### config.mk
export PLATFORM = asap7
export DESIGN_NAME = sram_port_arbiter
export DESIGN_NICKNAME = d
export VERILOG_FILES = /design/src/rtl/sram_port_arbiter.sv
export SDC_FILE = /design/constraint.sdc
export NUM_CORES = 1
export LEC_CHECK = 0
export BUFFER_PORTS_ARGS = -buffer_cell BUFx2_ASAP7_75t_R
export CAP_MARGIN = 25
export CORE_AREA = 1 1 12.7 12.9
export CORNER = BC
export DETAILED_ROUTE_END_ITERATION = 8
export DIE_AREA = 0 0 13.7 13.9
export PLACE_DENSITY_LB_ADDON = 0.25
export SYNTH_ARGS = -nofsm -noshare
export SYNTH_HDL_FRONTEND = slang
export SYNTH_SLANG_ARGS = --single-unit
### constraint.sdc
# times in ps, capacitances in fF
create_clock -name clk0 -period 245 [get_ports clk0]
set_input_delay 73.5 -clock clk0 [delete_from_list [all_inputs] [get_ports clk0]]
set_output_delay 73.5 -clock clk0 [all_outputs]
set_load 3 [all_outputs]
### src/rtl/sram_port_arbiter.sv
// Round-robin arbiter sharing SRAM port 0 between requesters A and B, with an
// optional post-reset pass that writes INIT_VALUE to every word.
module sram_port_arbiter #(
  parameter int                ADDR_W        = 9,
  parameter int                DATA_W        = 32,
  parameter int                MASK_W        = 4,
  parameter bit                INIT_ON_RESET = 1'b1,
  parameter logic [DATA_W-1:0] INIT_VALUE    = '0
) (
  input  logic              clk0,
  input  logic              rst,
  input  logic              a_req,
  input  logic              a_we,
  input  logic [MASK_W-1:0] a_wmask,
  input  logic [ADDR_W-1:0] a_addr,
  input  logic [DATA_W-1:0] a_wdata,
  output logic              a_gnt,
  output logic              a_rvalid,
  output logic [DATA_W-1:0] a_rdata,
  input  logic              b_req,
  input  logic              b_we,
  input  logic [MASK_W-1:0] b_wmask,
  input  logic [ADDR_W-1:0] b_addr,
  input  logic [DATA_W-1:0] b_wdata,
  output logic              b_gnt,
  output logic              b_rvalid,
  output logic [DATA_W-1:0] b_rdata,
  output logic              sram_csb0,
  output logic              sram_web0,
  output logic [MASK_W-1:0] sram_wmask0,
  output logic [ADDR_W-1:0] sram_addr0,
  output logic [DATA_W-1:0] sram_din0,
  input  logic [DATA_W-1:0] sram_dout0,
  output logic              init_done
);

  typedef enum logic {ST_INIT = 1'b0, ST_RUN = 1'b1} state_t;

  state_t            state, state_next;
  logic [ADDR_W-1:0] init_addr, init_addr_next;
  logic              rr_ptr, rr_ptr_next;  // 0 = A has priority, 1 = B
  logic              init_done_next;

  logic              cmd_csb, cmd_web;
  logic [MASK_W-1:0] cmd_wmask;
  logic [ADDR_W-1:0] cmd_addr;
  logic [DATA_W-1:0] cmd_din;

  // Two-stage read tag: stage 0 tracks the command on the pins, stage 1 the
  // cycle in which the SRAM output holds its data.
  logic [1:0]        tag_valid, tag_owner;
  logic              tag_valid_next, tag_owner_next;

  always_comb begin
    state_next     = state;
    init_addr_next = init_addr;
    rr_ptr_next    = rr_ptr;
    init_done_next = init_done;
    a_gnt          = 1'b0;
    b_gnt          = 1'b0;
    cmd_csb        = 1'b1;
    cmd_web        = 1'b1;
    cmd_wmask      = sram_wmask0;
    cmd_addr       = sram_addr0;
    cmd_din        = sram_din0;
    tag_valid_next = 1'b0;
    tag_owner_next = 1'b0;

    case (state)
      ST_INIT: begin
        if (INIT_ON_RESET) begin
          cmd_csb        = 1'b0;
          cmd_web        = 1'b0;
          cmd_wmask      = '1;
          cmd_addr       = init_addr;
          cmd_din        = INIT_VALUE;
          init_addr_next = init_addr + ADDR_W'(1);
          if (init_addr == '1) begin
            state_next     = ST_RUN;
            init_done_next = 1'b1;
          end
        end else begin
          state_next     = ST_RUN;
          init_done_next = 1'b1;
        end
      end
      ST_RUN: begin
        a_gnt = a_req & (~b_req | ~rr_ptr);
        b_gnt = b_req & ~a_gnt;
        if (a_gnt) begin
          cmd_csb        = 1'b0;
          cmd_web        = ~a_we;
          cmd_wmask      = a_we ? a_wmask : '0;
          cmd_addr       = a_addr;
          cmd_din        = a_wdata;
          rr_ptr_next    = 1'b1;
          tag_valid_next = ~a_we;
          tag_owner_next = 1'b0;
        end else if (b_gnt) begin
          cmd_csb        = 1'b0;
          cmd_web        = ~b_we;
          cmd_wmask      = b_we ? b_wmask : '0;
          cmd_addr       = b_addr;
          cmd_din        = b_wdata;
          rr_ptr_next    = 1'b0;
          tag_valid_next = ~b_we;
          tag_owner_next = 1'b1;
        end
      end
      default: state_next = ST_INIT;
    endcase
  end

  always_ff @(posedge clk0 or posedge rst) begin
    if (rst) begin
      state       <= ST_INIT;
      init_addr   <= '0;
      rr_ptr      <= 1'b0;
      init_done   <= 1'b0;
      sram_csb0   <= 1'b1;
      sram_web0   <= 1'b1;
      sram_wmask0 <= '0;
      sram_addr0  <= '0;
      sram_din0   <= '0;
      tag_valid   <= '0;
      tag_owner   <= '0;
    end else begin
      state       <= state_next;
      init_addr   <= init_addr_next;
      rr_ptr      <= rr_ptr_next;
      init_done   <= init_done_next;
      sram_csb0   <= cmd_csb;
      sram_web0   <= cmd_web;
      sram_wmask0 <= cmd_wmask;
      sram_addr0  <= cmd_addr;
      sram_din0   <= cmd_din;
      tag_valid   <= {tag_valid[0], tag_valid_next};
      tag_owner   <= {tag_owner[0], tag_owner_next};
    end
  end

  assign a_rvalid = tag_valid[1] & ~tag_owner[1];
  assign b_rvalid = tag_valid[1] &  tag_owner[1];
  assign a_rdata  = sram_dout0;
  assign b_rdata  = sram_dout0;

endmodule

==> results of run 1 <==
## through the flow
stage            util  power (uW)
2_1_floorplan       -       308.6
3_5_place_dp   0.4886       307.7
3_3_place_gp   0.4886       308.2
6_report       0.5047       643.0
5_1_grt        0.5047       664.4
4_1_cts        0.5041       647.8
## state kept, by name, indices dropped and copies added (netlist names), 2 cells and up
signal       flops
init_addr        9
sram_din0       32
tag_owner        2
sram_wmask0      4
tag_valid        2
sram_addr0       9
## cells by family (layout without fill, tap and decap cells)
| kind of cell | Yosys count | count (layout) | synth area share |
|---|---|---|---|
| other cells | 1 | 63 | 0.0007841 |
| compound gates | 99 | 99 | 0.2028 |
| xor+xnor | 6 | 6 | 0.01777 |
| simple gates | 112 | 112 | 0.1769 |
| flops | 63 | 63 | 0.4281 |
| buf+inv | 154 | 242 | 0.1735 |
## worst min path at each step
stage / end / cells after the start
finish: tag_owner[1] / 1
detailed placement: tag_owner[1] / 1
global route: tag_valid[1] / 1
CTS: tag_owner[1] / 1
floorplan: tag_owner[1] / 1
global placement: tag_valid[1] / 1
## worst register-to-register path: cells and delay by family (launching register included)
| kind | cells | stage delay, ps |
|---|---|---|
| buffers and inverters | 3 | 68 |
| DFF | 1 | 49 |
| and+or+nand+nor | 1 | 43 |
| AOI/OAI and AO/OA | 1 | 25 |
## per-layer routing
layer	vias up	wire length [um]
M5	15	92
M7	-	0
M6	0	2
M1	1578	-
M2	2238	507
M3	319	580
M4	154	142
## placed cells by master, fill, tap and decap left out, drive strengths merged
cell	Yosys	layout
AND2	42	42
AND3	15	15
AO21	1	1
AO22	2	2
AO221	5	5
AO32	1	1
BUF	89	176
DFFASRHQN	63	63
INV	65	66
NAND2	43	43
NOR2	3	3
OA21	40	40
OA211	38	38
OA33	7	7
OAI21	5	5
OR3	4	4
OR4	5	5
TIEHI	1	63
XNOR2	6	6
## power by group
| part | internal [uW] | leakage, uW | switching, uW |
|---|---|---|---|
| Combinational | 32.8 | 0.0322 | 40.3 |
| Clock | 200 | 0.00166 | 141 |
| Sequential | 228 | 0.00657 | 0.610 |
## cell type report
cell class | count | area [um2] | share of cell area
clock buffers | 15 | 1.939 | 0.02837
clock inverters | 1 | 0.07290 | 0.001067
inverters | 65 | 2.901 | 0.04245
multi-input cells | 217 | 22.18 | 0.3244
flip-flops and latches | 63 | 23.88 | 0.3494
well taps | 86 | 2.508 | 0.03669
tie cells | 63 | 2.756 | 0.04032
repair buffers | 161 | 12.12 | 0.1773
## what timing repair did
action / in CTS / in global routing
endpoints found under the setup margin: 1 / 1
setup buffers: 1 / 1
pin swaps: 0 / 0
gates cloned: 0 / 0
==> impl_metrics.env, run 1 <==
export IMPL_postPlaceCellArea_um2=66.16
export IMPL_worstSetupStartpoint="rr_ptr"
export IMPL_relSlewSlack=0.7025
export IMPL_rrSetupSlack_ps=48
export IMPL_ys_seq_area_frac=0.4281
export IMPL_synth_ff_type="DFFASRHQNx1"
export IMPL_ys_types=25
export IMPL_fin_worst_hold_slack_ps=31.18
export IMPL_path_class="reg -> out"
export IMPL_hp_class="reg -> reg"
export IMPL_stdcell_count=671
export IMPL_p_leak_uw=0.04040
export IMPL_ys_seq_elements=63
export IMPL_vias_per_cell=6.414
export IMPL_gr_total_overflow=0
export IMPL_final_cell_area_um2=68.35
export IMPL_max_freq_ghz=4.229
export IMPL_h_tree_depth=3
export IMPL_min_from="tag_owner[0]"
export IMPL_rr_startpoint="state"
export IMPL_path_depth=3
export IMPL_ioPinCount=244
export IMPL_synth_top_cell_by_area="DFFASRHQNx1"
export IMPL_ctsResizeCount=0
export IMPL_grt_busiest_layer="M2"
export IMPL_grt_pass1_wl_um=2048
export IMPL_synth_most_common_cell="BUFx2"
export IMPL_initial_utilization=0.4119
export IMPL_drive_above_1_share=0.5316
export IMPL_initialDrtViolationCount=87
export IMPL_clock_sinks=63
export IMPL_setup_slack_ps=8.535
export IMPL_netlist_area_leader_share=0.4281
export IMPL_insertion_delay_ps=46
export IMPL_rows=43
export IMPL_dp_cells=653
export IMPL_r2r_end="sram_wmask0[2]"
export IMPL_ant_nets=0
export IMPL_synth_commonest_cells="BUFx2, DFFASRHQNx1, INVx1"
export IMPL_dp_hpwl_um=974.6
export IMPL_synth_area_top_cells="DFFASRHQNx1, BUFx2, OA211x2"
export IMPL_fillerInstances=738
export IMPL_grt_util_m3=0.1505
export IMPL_die_y_um=13.90
export IMPL_fp_dieW_um=13.70
export IMPL_first_pass_iters=3
export IMPL_path_delay_family="flip-flops"
export IMPL_reg2reg_depth=5
export IMPL_worst_pin_slew_ps=95.19
export IMPL_final_hold_viol_count=0
export IMPL_start_kind="register"
export IMPL_setup_viol_count_final=0
export IMPL_diodes=0
export IMPL_cpPeakStageDelay_ps=56
export IMPL_root_buffer="BUFx4"
export IMPL_crit_buf_inv=1
export IMPL_postCtsHoldBufs=0
export IMPL_final_min_clock_period_ps=236.5
export IMPL_finalSetupTns_ps=0
export IMPL_cts_tree="done"
export IMPL_cts_max_path_buffers=2
export IMPL_cp_endpoint="b_gnt"
export IMPL_drc=0
export IMPL_worstPathRequired_ps=172
export IMPL_grt_max_degree=48
export IMPL_crit_path_end_kind="output pin"
export IMPL_dieArea_um2=190.4
export IMPL_pre_cts_ws_ps=16.03
export IMPL_first_global_vias=4017
export IMPL_status="finished, final reports clean"
export IMPL_worst_ir_drop_vdd_uv=3482
export IMPL_synth_cells=435
export IMPL_cp_arrival_ps=163
export IMPL_vias=4304
export IMPL_core_area_um2=135.4
export IMPL_rsz0062_at_grt="no"
export IMPL_cap_violations=0
export IMPL_gr_usage_m2=0.1917
export IMPL_use_m4=0.03467
export IMPL_io_buffer_count=147
export IMPL_async_reset_ff_frac=1.000
export IMPL_clk_pin_slew_ps=15
export IMPL_skew_ps=3.012
export IMPL_fin_nets=708
export IMPL_post_route_period_util=0.9652
export IMPL_yosysWarnings=1
export IMPL_routedWlPerCell_um=1.975
export IMPL_slowest_stage="DFFASRHQNx1"
export IMPL_critPathMaxFanout=6
export IMPL_netlist_area_um2=55.78
export IMPL_finalMaxSlewViolations=0
export IMPL_gp_congestion=0.5589
export IMPL_track_usage=0.08542
export IMPL_syn2layout_area_growth_pct=22.53
export IMPL_numCtsBuffers=9
export IMPL_wirelength_um=1325
export IMPL_powerDensity_nw_per_um2=9407
export IMPL_avgSynthCellArea_um2=0.1282
export IMPL_path_cells="OAI21x1 > AND3x1 > BUFx2"
Note: power is estimated with default switching activity, not from simulation.
==> inputs of run 2 (changes only) <==
==> constraint.sdc (replaced) <==
# times in ps, capacitances in fF
create_clock -name clk0 -period 190 [get_ports clk0]
set_input_delay 57 -clock clk0 [delete_from_list [all_inputs] [get_ports clk0]]
set_output_delay 57 -clock clk0 [all_outputs]
set_load 3 [all_outputs]
==> run 2 against run 1 <==
Compared with the run above: the flow now finishes with violations (setup timing); first-iteration DRC count grew 49%; sequential share of layout area is 0.80 points lower; design area rose by 2.3%; via count up 3.1%; worst setup slack lost 30 ps; clock-buffer cell count down 1; critical path depth stayed put; total power is 19% higher; combinational power rose by 33%; final cell count increased by 1.9%; die area unchanged; non-clock buffer count increased by 15; critical path type unchanged.
==> impl_metrics.env, run 2 (same netlist as run 1, synthesis figures left out) <==
export IMPL_setup_viol_count_final=2
export IMPL_cts_tree="done"
export IMPL_initialDrtViolationCount=130
export IMPL_drive_above_1_share=0.5435
export IMPL_registers_top_by_ff_count="sram_din0"
export IMPL_m3_length_um=608
export IMPL_largest_reg_flops=32
export IMPL_diodes=0
export IMPL_ant_nets=0
export IMPL_fin_nets=723
export IMPL_layout_common_cells="BUFx2, DFFASRHQNx1, TIEHIx1"
export IMPL_finalMaxSlewViolations=0
export IMPL_p_leak_uw=0.04260
export IMPL_syn2layout_area_growth_pct=25.41
export IMPL_ioPinCount=244
export IMPL_violations="setup timing"
export IMPL_crit_buf_inv=1
export IMPL_path_delay_family="flip-flops"
export IMPL_critPathMaxFanout=6
export IMPL_fp_dieW_um=13.70
export IMPL_final_hold_viol_count=0
export IMPL_top_regs="sram_din0: 32 flops, init_addr: 9 flops, sram_addr0: 9 flops"
export IMPL_power_total_uw=766.5
export IMPL_rows=43
export IMPL_final_common_cell="BUFx2"
export IMPL_power_switching_uw=219.0
export IMPL_gr_total_overflow=0
export IMPL_worst_pin_slew_ps=82.71
export IMPL_grt_max_degree=48
export IMPL_hp_class="in -> async"
export IMPL_p_int_uw=547.5
export IMPL_drc=0
export IMPL_pwr_share_clk=0.487
export IMPL_rsz0062_at_grt="yes"
export IMPL_cpPeakStageDelay_ps=56
export IMPL_skew_ps=2.527
export IMPL_gp_congestion=0.5643
export IMPL_post_route_period_util=1.113
export IMPL_powerDensity_nw_per_um2=10960
export IMPL_dieArea_um2=190.4
export IMPL_h_tree_depth=3
export IMPL_insertion_delay_ps=45
export IMPL_first_global_vias=4362
export IMPL_worstPathRequired_ps=133
export IMPL_sw_frac_of_total=0.2857
export IMPL_status="finished with violations"
export IMPL_dp_hpwl_um=991.3
export IMPL_root_buffer="BUFx4"
export IMPL_die_y_um=13.90
export IMPL_worst_ir_drop_vdd_uv=3989
export IMPL_post_route_util=0.5166
export IMPL_numCtsBuffers=9
export IMPL_cp_arrival_ps=154
export IMPL_first_pass_iters=4
export IMPL_vias_per_cell=6.490
export IMPL_power_frac_seq=0.385
export IMPL_highest_layer="M6"
export IMPL_grt_pass1_wl_um=2109
export IMPL_pwr_share_comb=0.127
export IMPL_postCtsHoldBufs=0
export IMPL_track_usage=0.08654
export IMPL_relSlewSlack=0.7415
export IMPL_vias=4439
export IMPL_core_area_um2=135.4
export IMPL_final_min_clock_period_ps=211.4
export IMPL_m4_length_um=145
export IMPL_wl_m2_um=493
export IMPL_max_freq_ghz=4.729
export IMPL_path_class="reg -> out"
export IMPL_cts_max_path_buffers=2
export IMPL_slowest_stage="DFFASRHQNx1"
export IMPL_initial_utilization=0.4119
export IMPL_clock_sinks=63
export IMPL_cap_violations=0
export IMPL_path_cells="OAI21x1 > AND3x4 > BUFx6f"
export IMPL_io_buffer_count=147
export IMPL_pre_cts_ws_ps=-1.663
export IMPL_clk_pin_slew_ps=15
export IMPL_wirelength_um=1339
export IMPL_routedWlPerCell_um=1.958
export IMPL_setup_slack_ps=-21.45
export IMPL_crit_path_end_kind="output pin"
export IMPL_finalSetupTns_ps=-39.04
export IMPL_start_kind="register"
run 2: worst paths after layout:
check / start / to / slack, ps / cells after the start
setup / recovery: rr_ptr / b_gnt / -21 / 3
hold / removal: rst / sram_din0[20] / 28 / 2
setup reg to reg: state / init_addr[6] / 5 / 6
hold reg to reg: tag_owner[0] / tag_owner[1] / 32 / 1
max in group asynchronous: rst / sram_addr0[1] / 108 / 3
min in group clk0: a_we / tag_valid[0] / 31 / 3
run 2: worst register-to-register path: cells and delay by family (launching register included):
kind | cells | stage delay, ps
AND/OR/NAND/NOR | 2 | 70
flip-flops | 1 | 49
buffers and inverters | 3 | 41
XOR/XNOR | 1 | 12
run 2: layout make-up:
cell class | instances | area, um2
fillers | 783 | 65.46
repair buffers | 176 | 13.94
clock buffers | 14 | 1.648
multi-input cells | 217 | 22.29
well taps | 86 | 2.508
inverters | 65 | 2.931
tie cells | 63 | 2.756
flip-flops and latches | 63 | 23.88
run 2: through the flow:
stage	cells	hold WS [ps]	cell area, um2
final	684	28.21	69.95
after global routing	684	26.78	69.95
after CTS	682	27.62	69.71
after detailed placement	662	31.96	67.39
after global placement	662	31.86	67.39
after floorplan	497	30.83	58.71
run 2: power groups by stage:
| stage | Combinational [uW] | Sequential, uW | Clock (uW) |
|---|---|---|---|
| floorplan | 95.1 | 304 | 0 |
| global placement | 95.1 | 303 | 0 |
| detailed placement | 95.2 | 303 | 0 |
| CTS | 96.5 | 296 | 381 |
| global route | 103 | 295 | 396 |
| finish | 97.5 | 295 | 374 |
run 2: per-layer routing:
metal | global-route usage | up-vias
M5 | 0.04302 | 18
M3 | 0.1593 | 344
M6 | 0.001957 | 0
M2 | 0.1939 | 2314
M1 | - | 1606
M4 | 0.03098 | 157
M7 | 0 | -
run 2: repair_timing:
| item | in CTS | in global routing |
|---|---|---|
| hold endpoints to repair | 0 | 0 |
| setup endpoints to repair | 2 | 6 |
| pin swaps | 2 | 1 |
| resized for setup | 5 | 2 |
| setup buffers | 6 | 2 |
